<file path="src/rtl/alu_exec.sv">
// Multi-cycle ALU execution unit: single-cycle logic/arith ops plus an
// 8-iteration shift-add multiplier, with a registered write-back stage.
module alu_exec #(
    parameter int DATA_WIDTH = 8,
    parameter int ADDR_WIDTH = 5
) (
    input  logic                  i_CLK,
    input  logic                  i_RSTn,
    input  logic                  i_valid,
    output logic                  o_ready,
    input  logic [3:0]            i_op,
    input  logic [ADDR_WIDTH-1:0] i_rd,
    input  logic [DATA_WIDTH-1:0] i_a,
    input  logic [DATA_WIDTH-1:0] i_b,
    output logic [ADDR_WIDTH-1:0] o_wb_reg,
    output logic [DATA_WIDTH-1:0] o_wb_data,
    output logic                  o_done,
    output logic                  o_zero,
    output logic                  o_carry
);

    localparam logic [3:0] OP_ADD  = 4'd0;
    localparam logic [3:0] OP_SUB  = 4'd1;
    localparam logic [3:0] OP_AND  = 4'd2;
    localparam logic [3:0] OP_OR   = 4'd3;
    localparam logic [3:0] OP_XOR  = 4'd4;
    localparam logic [3:0] OP_SHL  = 4'd5;
    localparam logic [3:0] OP_SHR  = 4'd6;
    localparam logic [3:0] OP_MUL  = 4'd7;
    localparam logic [3:0] OP_PASS = 4'd8;
    localparam logic [3:0] ITERS   = 4'(DATA_WIDTH);

    typedef enum logic [1:0] {
        S_IDLE = 2'd0,
        S_EXEC = 2'd1,
        S_WB   = 2'd2
    } state_t;

    state_t                  state_q, state_d;
    logic [ADDR_WIDTH-1:0]   rd_q, rd_d;
    logic [DATA_WIDTH-1:0]   a_q, a_d;
    logic [DATA_WIDTH-1:0]   b_q, b_d;
    logic [2*DATA_WIDTH-1:0] acc_q, acc_d;
    logic [3:0]              cnt_q, cnt_d;
    logic [DATA_WIDTH-1:0]   result_q, result_d;
    logic                    nop_q, nop_d;
    logic                    zero_q, zero_d;
    logic                    carry_q, carry_d;

    logic [DATA_WIDTH:0]     sum_w;
    logic [DATA_WIDTH:0]     diff_w;
    logic [DATA_WIDTH-1:0]   alu_res;
    logic                    alu_carry;
    logic                    accept;

    assign sum_w  = {1'b0, i_a} + {1'b0, i_b};
    assign diff_w = {1'b0, i_a} - {1'b0, i_b};
    assign accept = i_valid && (state_q == S_IDLE);

    // Single-cycle datapath works straight off the operand ports at accept.
    always_comb begin
        alu_res   = '0;
        alu_carry = 1'b0;
        case (i_op)
            OP_ADD:  begin alu_res = sum_w[DATA_WIDTH-1:0];  alu_carry = sum_w[DATA_WIDTH];  end
            OP_SUB:  begin alu_res = diff_w[DATA_WIDTH-1:0]; alu_carry = diff_w[DATA_WIDTH]; end
            OP_AND:  alu_res = i_a & i_b;
            OP_OR:   alu_res = i_a | i_b;
            OP_XOR:  alu_res = i_a ^ i_b;
            OP_SHL:  begin alu_res = i_a << 1; alu_carry = i_a[DATA_WIDTH-1]; end
            OP_SHR:  begin alu_res = i_a >> 1; alu_carry = i_a[0]; end
            OP_PASS: alu_res = i_a;
            default: ;
        endcase
    end

    always_comb begin
        state_d  = state_q;
        rd_d     = rd_q;
        a_d      = a_q;
        b_d      = b_q;
        acc_d    = acc_q;
        cnt_d    = cnt_q;
        result_d = result_q;
        nop_d    = nop_q;
        zero_d   = zero_q;
        carry_d  = carry_q;
        case (state_q)
            S_IDLE: begin
                if (accept) begin
                    rd_d  = i_rd;
                    a_d   = i_a;
                    b_d   = i_b;
                    acc_d = '0;
                    cnt_d = '0;
                    if (i_op == OP_MUL) begin
                        state_d = S_EXEC;
                    end else begin
                        state_d  = S_WB;
                        result_d = alu_res;
                        nop_d    = (i_op > OP_PASS);
                        if (i_op <= OP_PASS) begin
                            zero_d  = (alu_res == '0);
                            carry_d = alu_carry;
                        end
                    end
                end
            end
            S_EXEC: begin
                if (cnt_q == ITERS) begin
                    state_d  = S_WB;
                    result_d = acc_q[DATA_WIDTH-1:0];
                    nop_d    = 1'b0;
                    zero_d   = (acc_q[DATA_WIDTH-1:0] == '0);
                    carry_d  = |acc_q[2*DATA_WIDTH-1:DATA_WIDTH];
                end else begin
                    // Multiplier consumed LSB-first; b shifts down, a is weighted by the count.
                    if (b_q[0]) begin
                        acc_d = acc_q + ({{DATA_WIDTH{1'b0}}, a_q} << cnt_q);
                    end
                    b_d   = b_q >> 1;
                    cnt_d = cnt_q + 4'd1;
                end
            end
            S_WB: begin
                state_d = S_IDLE;
            end
            default: begin
                state_d = S_IDLE;
            end
        endcase
    end

    always_ff @(posedge i_CLK or negedge i_RSTn) begin
        if (!i_RSTn) begin
            state_q  <= S_IDLE;
            rd_q     <= '0;
            a_q      <= '0;
            b_q      <= '0;
            acc_q    <= '0;
            cnt_q    <= '0;
            result_q <= '0;
            nop_q    <= 1'b0;
            zero_q   <= 1'b0;
            carry_q  <= 1'b0;
        end else begin
            state_q  <= state_d;
            rd_q     <= rd_d;
            a_q      <= a_d;
            b_q      <= b_d;
            acc_q    <= acc_d;
            cnt_q    <= cnt_d;
            result_q <= result_d;
            nop_q    <= nop_d;
            zero_q   <= zero_d;
            carry_q  <= carry_d;
        end
    end

    assign o_ready   = (state_q == S_IDLE);
    assign o_done    = (state_q == S_WB);
    assign o_wb_reg  = (state_q == S_WB && !nop_q) ? rd_q : '0;
    assign o_wb_data = (state_q == S_WB) ? result_q : '0;
    assign o_zero    = zero_q;
    assign o_carry   = carry_q;

endmodule

</file>
<file path="config.mk">
export PLATFORM = ihp-sg13g2
export DESIGN_NAME = alu_exec
export DESIGN_NICKNAME = d
export VERILOG_FILES = /design/src/rtl/alu_exec.sv
export SDC_FILE = /design/constraint.sdc
export NUM_CORES = 1
export LEC_CHECK = 0
export BUFFER_PORTS_ARGS = -buffer_cell sg13g2_buf_4
export CORE_MARGIN = 18
export CORE_UTILIZATION = 50
export CTS_CLUSTER_SIZE = 5
export DETAILED_ROUTE_END_ITERATION = 8
export PLACE_DENSITY = 0.75
export SLEW_MARGIN = 25
export SYNTH_ARGS = -nofsm -noshare
export SYNTH_HDL_FRONTEND = slang
export SYNTH_SLANG_ARGS = --single-unit
export TNS_END_PERCENT = 50
</file>
<file path="constraint.sdc">
create_clock -name i_CLK -period 2 [get_ports i_CLK]
set_clock_uncertainty 0.15 [all_clocks]
set_input_delay 0.2 -clock i_CLK [delete_from_list [all_inputs] [get_ports i_CLK]]
set_output_delay 0.2 -clock i_CLK [all_outputs]
set_load 0.05 [all_outputs]
</file>
# Word-level counts from Yosys, hierarchy flattened

Cells that the tools add are included.

Add/subtract/negate cells: 4
$mul: 0
Div/mod/pow operators: 0
$lt $le $gt $ge: 2
Equal/unequal tests: 17
Shifts and indexed selects: 1
Muxes and demuxes: 36
Bitwise logic cells: 3
Reductions and logical operators: 15

Operator list:

| operator             | number |
|---|---|
| $pmux W8 S8          | 1 |
| $mux W16             | 3 |
| $mux W8              | 6 |
| $pmux W16 S2         | 1 |
| $pmux W8 S2          | 2 |
| $add A16 B16 Y16     | 1 |
| $eq A4 B3 Y1 const B | 4 |
| $logic_not A8 Y1     | 2 |
| $shl A8 B4 Y16       | 1 |
| $mux W1              | 11 |
| $add A8 B8 Y9        | 1 |
| $sub A8 B8 Y9        | 1 |
| $and A8 B8 Y8        | 1 |
| $eq A4 B2 Y1 const B | 2 |
| $eq A4 B4 Y1 const B | 2 |
| $mux W4              | 2 |
| $ne A2 B2 Y1 const B | 4 |
| $or A8 B8 Y8         | 1 |
| $pmux W4 S2          | 1 |
| $reduce_and A4 Y1    | 2 |
| $reduce_or A8 Y1     | 1 |
| $xor A8 B8 Y8        | 1 |
| $mux W2              | 3 |
| $pmux W1 S2          | 3 |
| other kinds (18)     | 21 |

Register bits: 54
Bits in latches: 0
Bits in writable memories: 0
Memory bits (read-only): 0
Input port bits: 28
Output and inout bits: 17
Word-level logic and storage cells: 88
Memories kept: 0

# Logic depth before layout (Yosys ltp)

Gate-level depths: netlist (run 1).

Depth in word-level cells: 7
Mapped depth: 16
Gate-level depth less buffers: 12

# Worst setup path before layout (run 1)

No wires, ideal clock.

Kind: reg-to-reg
From: reg cnt_q[0]
To: reg acc_q[10]
Setup time: 0.119 ns
Data arrival time: 1.882 ns
Required time: 1.731 ns
Setup slack: -0.151 ns
Cell stages (with the launch flop): 15
Buffers on the path: 2
Period minus slack after synthesis: 2.151 ns
Cell sequence: dfrbpq_1 buf_16 mux2_2 nand4_1 nand3_1 a22oi_1 nand4_1 a21oi_2 or3_1 buf_1 nand2_1 a221oi_1 nor3_1 a21o_1 a21o_1

Cells in the longest elaborated chain, start to end: 5
Elaborated cells on any way between the ends: 8
Classes of those cells: add/sub (1); eq/ne (2); shift (1); mux (3); reduce/logical (1)

Ends and longest elaborated chain:

| what                     | RTL line | text |
|---|---|---|
| start: declaration       | 44       | `logic [3:0] cnt_q, cnt_d;` |
| start signal: assignment | 152      | `cnt_q <= cnt_d;` |
| $shl A8 B4 Y16           | 119      | `acc_d = acc_q + ({{DATA_WIDTH{1'b0}}, a_q} << cnt_q);` |
| $add A16 B16 Y16         | 119      |  |
| $mux W16                 | 118      | `if (b_q[0]) begin` |
| $mux W16                 | 110      | `if (cnt_q == ITERS) begin` |
| $pmux W16 S2             | 88       | `case (state_q)` |
| end signal: assignment   | 140      | `acc_q <= '0;` |
| end signal: assignment   | 151      | `acc_q <= acc_d;` |
| end: declaration         | 43       | `logic [2*DATA_WIDTH-1:0] acc_q, acc_d;` |

Parallel ways exist; a longest one is shown, timed or not. The select of a mux whose other input is x is not followed.
A chain may end at the register's enable or synchronous reset.

# Worst setup path in the final report (run 1)

From: reg cnt_q[0]
To: reg acc_q[14]

Same word-level chain as after synthesis.

==> flow_summary_export.csv, run 1 <==
group,metric,value,unit
clock_tree,clk_pin_slew,0.06,ns
synth,syn_area_per_cell,12.8,µm²
route,ant_nets,0,
timing,hold_violations,0,
synth,synth.net_count,735,
die,rows,35,
timing,drv_fanout,0,
layout,layout.nets,924,
synth,synth_area_leaders,"dfrbpq_1 29%, o21ai_1 8.6%, a21oi_1 6.1%, mux2_1 5.6%, nand2_1 5.5%",
setup_path,cp_slowest_cell,"dfrbpq_2",
route,drcViolationCount,0,
synth,synth_xor_xnor_area_share,3.54,%
setup_path,crit_required,1.97,ns
setup_path,cp_max_fo,8,
die,ioPinCount,45,
synth,ys_warn_count,1,
layout,area_growth,20.8,%
timing,final-setup-viol-count,9,
setup_path,worstSetupPathType,"reg -> reg",
global_routing,antenna_found_initial,0,
placement,pre_cts_ws,-0.289,ns
placement,hpwlAfterDp,16800,µm
layout,area.sequential,0.00265,mm²
global_routing,grt_pass1_vias,5472,
synth,synth_top_area_share,29.3,%
clock_tree,clk_latency,0.24,ns
die,start_util,51.0,%
global_routing,grt_max_degree,9,
die,die_width,170,µm
pwr,power.leakage,481,nW
placement,port-buffer-count,44,
layout,antenna_cells,0,
synth,netlist_area,0.00903,mm²
timing,fmax,440,MHz
timing,finalMaxSlewViolations,0,
outcome,failed_checks,"negative setup slack",
synth,post-synth-top-area-cell,"dfrbpq_1",
clock_tree,htree_levels,3,
setup_path,critPathCaptureType,"register",
setup_path,start_kind,"register",
timing,period_share,114,%
setup_path,critPathBufInv,3,
synth,synth_ff_type,"dfrbpq_1",
timing,slew_headroom,81.0,%
clock_tree,clockRootBuffer,"buf_4",
run,maxCapViolations,0,
synth,synthSimpleGateAreaFrac,27.6,%
hold_path,hold_path.class,"in -> async",
setup_path,arrival,2.24,ns
outcome,status,"finished, violations left",
route,via_per_inst,6.38,
setup_path,path_cells,"buf_8 -> mux2_1 -> buf_2 -> mux2_1 -> and2_2 -> o21ai_1 -> o21ai_1 -> a21oi_2 -> o21ai_1 -> a221oi_1 -> buf_2 -> o21ai_1 -> xnor2_1 -> a21oi_1 -> o21ai_1",
route,drtPass1Iterations,5,
layout,drive_above_1_share,10.5,%
synth,syn_inst,707,
synth,ys_types,33,
global_routing,track_usage,10.0,%
clock_tree,cts_tree,"done",
synth,ys_seq_area_share,29.3,%
clock_tree,clk_path_buf_depth,2,
route,vias,5752,
synth,synth_compound_area_share,23.1,%
timing,worstMarginPinSlew,0.477,ns
synth,synth_comb_area_leader,"simple AND/OR/NAND/NOR gates",
die,die_y,170,µm
timing,layout_setup_ws,-0.271,ns
layout,multi_input_area,0.00569,mm²
layout,n_fill_cell,995,
route,wl,21000,µm
placement,gp_congestion,0.510,
setup_path,cpPeakStageDelay,0.26,ns
timing,grt_setup_unrepaired,"true",
route,wl_per_cell,23.3,µm
setup_path,cp_top_family,"compound AO/OA/AOI/OAI gates",
clock_tree,numCtsBuffers,9,
synth,muxShareOfSynthArea,7.96,%
timing,period_needed,2.27,ns
pwr,pwr_density_cell,313,mW/mm²
die,core,0.0177,mm²
clock_tree,cts_sinks,54,
global_routing,grt_pass1_wl,34300,µm
die,die_area,0.0290,mm²
synth,synth_seq_cells,54,
global_routing,grt_remaining_overflow,0,
pwr,peakVddDrop,5040,µV
setup_path,crit_path_frequent_cell,"o21ai_1",
timing,fin_setup_tns,-1.62,ns
die,n_tap_cell,0,
route,drtIter0Drc,474,
==> worst paths after layout <==
kind,endpoint,cells after the start,slack (ns),start
worst max register to register,acc_q[14],15,-0.27,cnt_q[0]
min in group i_CLK,a_q[7],2,0.03,i_a[7]
worst min register to register,b_q[7],2,0.15,b_q[7]
max in group asynchronous,rd_q[1],3,1.14,i_RSTn
worst min-delay path,acc_q[9],1,0.02,i_RSTn
worst max-delay path,acc_q[14],15,-0.27,cnt_q[0]
==> synth_stat cells (13+ instances only) <==
cell / instances
o21ai_1: 86
nand2_1: 68
a21oi_1: 61
nor2_1: 56
dfrbpq_1: 54
buf_1: 49
inv_1: 37
nand3_1: 37
and2_1: 35
a22oi_1: 28
mux2_1: 28
nor2b_1: 22
nor3_1: 21
a21o_1: 18
xnor2_1: 16
a221oi_1: 13
==> metal layers <==
| layer | GRT usage [%] | part of all wire (%) | routed length (µm) |
|---|---|---|---|
| Metal2 | 28.3 | 53 | 11200 |
| Metal3 | 13.0 | 37 | 7820 |
| Metal4 | 0.678 | 9.3 | 1960 |
| Metal5 | 0 | 0.038 | 8 |
==> sequential cells by signal, indices dropped and copies added (netlist names), 2 cells and up <==
register / count
rd_q: 5
result_q: 8
a_q: 8
acc_q: 16
state_q: 2
b_q: 8
cnt_q: 4
==> power by group <==
group / switching, mW / internal [mW]
logic: 0.635 / 0.537
clock network: 0.254 / 0.197
registers: 0.0940 / 1.70
total: 0.983 / 2.44
==> stage by stage <==
| step | util, % | std cells | total power, mW | cell area (µm²) | hold slack [ns] |
|---|---|---|---|---|---|
| floorplan | - | 707 | 2.55 | 9050 | 0.118 |
| global placement | 58.6 | 857 | 2.90 | 10400 | 0.127 |
| detailed placement | 58.6 | 857 | 2.94 | 10400 | 0.133 |
| CTS | 60.9 | 892 | 3.40 | 10800 | 0.0180 |
| global route | 61.6 | 901 | 3.59 | 10900 | 0.0000217 |
| finish | 61.6 | 901 | 3.42 | 10900 | 0.0237 |
==> layout make-up <==
type,count,area share [%]
clock inverters,2,0.0998
clock buffers,14,1.53
repair buffers,240,20.0
inverters,37,1.85
flip-flops and latches,54,24.3
multi-input cells,554,52.2
==> cell usage in the layout (no fill, tap or decap), types with 27 or more instances in the layout <==
cell      Yosys  final
nand3_1      37     37
nor2_1       56     53
a22oi_1      28     28
o21ai_1      86     86
dfrbpq_1     54     51
and2_1       35     34
nand2_1      68     64
buf_1        49    179
buf_4         5     55
a21oi_1      61     57
mux2_1       28     27
inv_1        37     39
==> cell families after synthesis <==
logic type,after synthesis
simple gates,290
compound gates,208
xor+xnor,22
mux,34
flops,54
buf+inv,99
==> timing repair <==
item / CTS / global route
pin swaps: 23 / 34
resized for setup: 9 / 13
setup buffers: 13 / 10
endpoints found under the setup margin: 7 / 15
cloned: 0 / 0
hold endpoints to repair: 6 / 0
hold buffers: 6 / 0
Note: power is estimated with default switching activity, not from simulation.
==> run 2, diff against run 1 <==
--- a/config.mk
+++ b/config.mk
@@ -10,7 +10,8 @@
 export CORE_UTILIZATION = 50
 export CTS_CLUSTER_SIZE = 5
 export DETAILED_ROUTE_END_ITERATION = 8
-export PLACE_DENSITY = 0.75
+export GPL_TIMING_DRIVEN = 0
+export PLACE_DENSITY = 0.72
 export SLEW_MARGIN = 25
 export SYNTH_ARGS = -nofsm -noshare
 export SYNTH_HDL_FRONTEND = slang
==> constraint.sdc (replaced) <==
create_clock -name i_CLK -period 2.3 [get_ports i_CLK]
set_clock_uncertainty 0.15 [all_clocks]
set_input_delay 0.23 -clock i_CLK [delete_from_list [all_inputs] [get_ports i_CLK]]
set_output_delay 0.23 -clock i_CLK [all_outputs]
set_load 0.05 [all_outputs]
==> flow_summary_export.csv, run 2 (synthesized netlist as in run 1, its figures left out) <==
group,metric,value,unit
layout,largest_reg_flops,16,
run,maxCapViolations,0,
placement,dp.cells,779,
placement,hpwlAfterDp,16800,µm
route,wl_per_cell,25.8,µm
timing,grt_setup_unrepaired,"true",
die,rows,35,
global_routing,grt_remaining_overflow,0,
setup_path,path_cells,"buf_8 -> mux2_2 -> nand4_1 -> nand3_1 -> a22oi_1 -> buf_2 -> nand4_1 -> a21oi_2 -> buf_1 -> nor4_2 -> a221oi_1 -> buf_2 -> o21ai_1 -> xnor2_1 -> or3_1 -> o21ai_1",
clock_tree,clk_pin_slew,0.05,ns
layout,area_growth,15.6,%
die,n_tap_cell,0,
layout,multi_input_area,0.00571,mm²
setup_path,arrival,2.26,ns
layout,largest_register,"acc_q",
die,die_area,0.0290,mm²
placement,port-buffer-count,31,
layout,layout_common_cells,"123 x buf_1, 86 x o21ai_1, 65 x nand2_1",
route,drtIter0Drc,498,
die,die_y,170,µm
route,wl,21600,µm
layout,n_fill_cell,1012,
route,vias,5616,
clock_tree,numCtsBuffers,9,
outcome,status,"finished clean",
timing,period_share,99.7,%
timing,slew_headroom,85.4,%
timing,drv_fanout,0,
pwr,finalPower,2.91,mW
pwr,peakVddDrop,3120,µV
global_routing,grt_pass1_wl,34000,µm
setup_path,critPathCaptureType,"register",
placement,gp_congestion,0.506,
global_routing,track_usage,10.1,%
clock_tree,htree_levels,3,
pwr,power.leakage,506,nW
layout,final_common_cell,"buf_1",
die,core,0.0177,mm²
die,start_util,51.0,%
clock_tree,clockRootBuffer,"buf_4",
setup_path,start_kind,"register",
placement,dpl_cell_area,0.00978,mm²
layout,antenna_cells,0,
layout,layout.nets,864,
die,ioPinCount,45,
global_routing,grt_pass1_vias,5215,
layout,drive_above_1_share,11.6,%
clock_tree,clk_path_buf_depth,2,
timing,fmax,436,MHz
pwr,pwr_density_cell,278,mW/mm²
layout,utilization,58.9,%
setup_path,cpPeakStageDelay,0.22,ns
timing,finalMaxSlewViolations,0,
global_routing,antenna_found_initial,0,
timing,worstMarginPinSlew,0.365,ns
setup_path,worstSetupPathType,"reg -> reg",
setup_path,cp_slowest_cell,"dfrbpq_2",
timing,period_needed,2.29,ns
setup_path,crit_required,2.27,ns
layout,area.sequential,0.00265,mm²
layout,fin_cells,836,
timing,final-setup-viol-count,0,
hold_path,hold_path.class,"in -> reg",
setup_path,cp_max_fo,8,
clock_tree,clk_latency,0.24,ns
timing,hold_violations,0,
route,ant_nets,0,
clock_tree,cts_tree,"done",
route,drcViolationCount,0,
die,die_width,170,µm
route,drtPass1Iterations,4,
layout,final_area,0.0104,mm²
clock_tree,cts_sinks,54,
route,via_per_inst,6.72,
global_routing,grt_max_degree,9,
-- run 2: final timing paths --
kind / from / to / slack (ns) / depth (start not counted)
max in group asynchronous: i_RSTn / o_zero / 1.30 / 4
hold / removal: i_rd[3] / rd_q[3] / 0.03 / 2
setup / recovery: cnt_q[0] / acc_q[14] / 0.007 / 16
hold reg to reg: b_q[7] / b_q[7] / 0.15 / 2
setup reg to reg: cnt_q[0] / acc_q[14] / 0.007 / 16
min in group asynchronous: i_RSTn / acc_q[9] / 0.18 / 2
-- run 2: worst max-delay path: cells and delay by family (launching register included) --
kind | cells | cell delay [ns]
multiplexers | 1 | 0.20
flip-flops | 1 | 0.22
AND/OR/NAND/NOR | 5 | 0.56
AO/OA/AOI/OAI | 5 | 0.46
buffers and inverters | 4 | 0.46
XOR/XNOR | 1 | 0.11
-- run 2: metal layers --
layer / vias up / track usage [%] / routed length, µm
Metal5: - / 0 / 0
Metal4: 0 / 0.946 / 1860
Metal3: 273 / 13.9 / 8490
Metal2: 2571 / 27.1 / 11300
Metal1: 2772 / - / -
-- run 2: report_power, final --
| group | switching [mW] | internal [mW] |
|---|---|---|
| sequential | 0.0787 | 1.48 |
| clock | 0.211 | 0.147 |
| combinational | 0.546 | 0.440 |
-- run 2: final cells by class --
class | instances | share of cell area [%]
clock inverters | 2 | 0.104
multi-input cells | 554 | 54.7
flip-flops and latches | 54 | 25.4
plain buffers | 60 | 5.14
repair buffers | 120 | 11.5
inverters | 37 | 1.95
clock buffers | 9 | 1.25
-- run 2: timing repair --
| item | CTS | global route |
|---|---|---|
| resized for setup | 26 | 22 |
| pin swaps | 23 | 44 |
| setup buffers | 19 | 30 |
| setup endpoints to repair | 10 | 11 |
| cloned | 0 | 0 |
| hold buffers | 0 | 0 |
-- run 2: metrics by stage --
stage / setup TNS, ns / worst slack, ns / hold slack, ns
6_report: 0 / 0.00696 / 0.0319
3_5_place_dp: -3.42 / -0.553 / 0.135
5_1_grt: -0.695 / -0.145 / 0.00898
3_3_place_gp: -0.203 / -0.0696 / 0.127
2_1_floorplan: 0 / 0.149 / 0.118
4_1_cts: 0 / 0.00212 / 0.0195
==> run 3, diff against run 2 <==
--- a/config.mk
+++ b/config.mk
@@ -11,7 +11,8 @@
 export CTS_CLUSTER_SIZE = 5
 export DETAILED_ROUTE_END_ITERATION = 8
 export GPL_TIMING_DRIVEN = 0
-export PLACE_DENSITY = 0.72
+export PLACE_DENSITY = 0.69
+export SETUP_SLACK_MARGIN = 0.05
 export SLEW_MARGIN = 25
 export SYNTH_ARGS = -nofsm -noshare
 export SYNTH_HDL_FRONTEND = slang
==> flow_summary_export.csv, run 3 (synthesized netlist as in run 1, its figures left out) <==
group,metric,value,unit
pwr,power.leakage,504,nW
timing,hold_violations,0,
setup_path,crit_required,2.28,ns
setup_path,cp_max_fo,8,
clock_tree,cts_sinks,54,
timing,drv_fanout,0,
clock_tree,htree_levels,3,
outcome,failed_checks,"negative setup slack",
global_routing,grt_remaining_overflow,0,
timing,worstMarginPinSlew,0.483,ns
timing,fmax,423,MHz
timing,finalMaxSlewViolations,0,
layout,largest_reg_flops,16,
die,die_y,170,µm
route,wl_per_cell,26.2,µm
die,die_width,170,µm
layout,layout.nets,868,
route,via_per_inst,6.74,
clock_tree,clk_pin_slew,0.05,ns
layout,largest_register,"acc_q",
layout,antenna_cells,0,
die,core,0.0177,mm²
layout,fin_cells,840,
placement,hpwlAfterDp,17000,µm
timing,slew_headroom,80.7,%
timing,grt_setup_unrepaired,"true",
layout,layout_common_cells,"117 x buf_1, 86 x o21ai_1, 61 x nand2_1",
timing,period_needed,2.37,ns
global_routing,track_usage,10.2,%
placement,pre_cts_ws,-0.614,ns
layout,final_common_cell,"buf_1",
hold_path,hold_path.class,"in -> reg",
global_routing,grt_max_degree,9,
route,wl,22000,µm
timing,layout_setup_ws,-0.0659,ns
run,maxCapViolations,0,
route,drcViolationCount,0,
route,ant_nets,0,
die,ioPinCount,45,
setup_path,critPathCaptureType,"register",
route,drtPass1Iterations,5,
global_routing,grt_pass1_vias,5282,
global_routing,grt_pass1_wl,34300,µm
pwr,pwr_density_cell,278,mW/mm²
clock_tree,numCtsBuffers,9,
pwr,finalPower,2.95,mW
layout,area_growth,17.4,%
setup_path,start_kind,"register",
clock_tree,cts_tree,"done",
setup_path,worstSetupPathType,"reg -> reg",
timing,final-setup-viol-count,6,
die,n_tap_cell,0,
clock_tree,clockRootBuffer,"buf_4",
clock_tree,clk_latency,0.24,ns
setup_path,arrival,2.34,ns
placement,gp_congestion,0.499,
layout,drive_above_1_share,13.0,%
clock_tree,clk_path_buf_depth,2,
global_routing,antenna_found_initial,0,
die,die_area,0.0290,mm²
route,drtIter0Drc,435,
outcome,status,"finished, violations left",
timing,period_share,103,%
pwr,peakVddDrop,5080,µV
timing,holdWs,0.0361,ns
placement,dp.cells,778,
die,rows,35,
die,start_util,51.0,%
route,vias,5665,
placement,port-buffer-count,31,
run 3: changes by cell type in the layout (fill, tap and decap cells not counted), moves of 3 or more:
cell     change
buf_2        +6
buf_1        -6
buf_16       +3
nand2_2      +4
nand2_1      -4
run 3: final cells by class:
| class | instances | area [µm²] |
|---|---|---|
| fill | 1001 | 7110 |
| multi-input combinational | 554 | 5720 |
| sequential | 54 | 2650 |
| timing repair buffer | 123 | 1280 |
| buffer | 61 | 608 |
| inverter | 37 | 203 |
| clock buffer | 9 | 131 |
| clock inverter | 2 | 10.9 |
run 3: worst paths after layout:
path	from	endpoint	slack, ns	cells past startpoint
worst max register to register	cnt_q[0]	acc_q[13]	-0.07	18
min in group asynchronous	i_RSTn	acc_q[9]	0.39	2
worst min-delay path	i_rd[3]	rd_q[3]	0.04	2
max in group asynchronous	i_RSTn	o_zero	0.80	5
worst max-delay path	cnt_q[0]	acc_q[13]	-0.07	18
worst min register to register	b_q[7]	b_q[7]	0.16	2
run 3: what timing repair did:
action | CTS | global route
hold buffers | 0 | 2
gates resized for setup | 38 | 18
endpoints found under the hold margin | 0 | 2
endpoints found under the setup margin | 10 | 15
pin swaps | 26 | 33
setup buffers | 20 | 30
run 3: critical path, stage by stage, from the launching register on:
cell      delay [ns]
dfrbpq_2        0.22
buf_16          0.09
buf_16          0.07
buf_16          0.07
buf_16          0.06
mux2_1          0.18
mux2_1          0.14
and2_2          0.11
o21ai_1         0.14
o21ai_1         0.11
a21oi_2         0.14
o21ai_1         0.12
a221oi_1        0.16
buf_2           0.12
buf_1           0.08
xnor2_1         0.10
o21ai_1         0.08
a22oi_1         0.09
inv_1           0.04
run 3: power breakdown:
group | total [mW] | switching [mW] | internal, mW
Clock | 0.353 | 0.205 | 0.147
Combinational | 1.03 | 0.561 | 0.473
Sequential | 1.56 | 0.0793 | 1.48
run 3: layer usage:
metal | part of all wire [%] | track usage [%] | wire length (µm)
Metal4 | 9.6 | 0.583 | 2110
Metal2 | 52 | 27.6 | 11400
Metal3 | 38 | 14.2 | 8450
Metal5 | 0 | 0 | 0
run 3: per-stage QoR:
stage / utilization [%] / instance area [µm²] / setup TNS [ns]
2_1_floorplan: - / 9030 / 0
3_3_place_gp: 53.5 / 9480 / -0.232
3_5_place_dp: 55.2 / 9770 / -3.63
4_1_cts: 58.0 / 10300 / -0.0297
5_1_grt: 59.9 / 10600 / -1.02
6_report: 59.9 / 10600 / -0.250
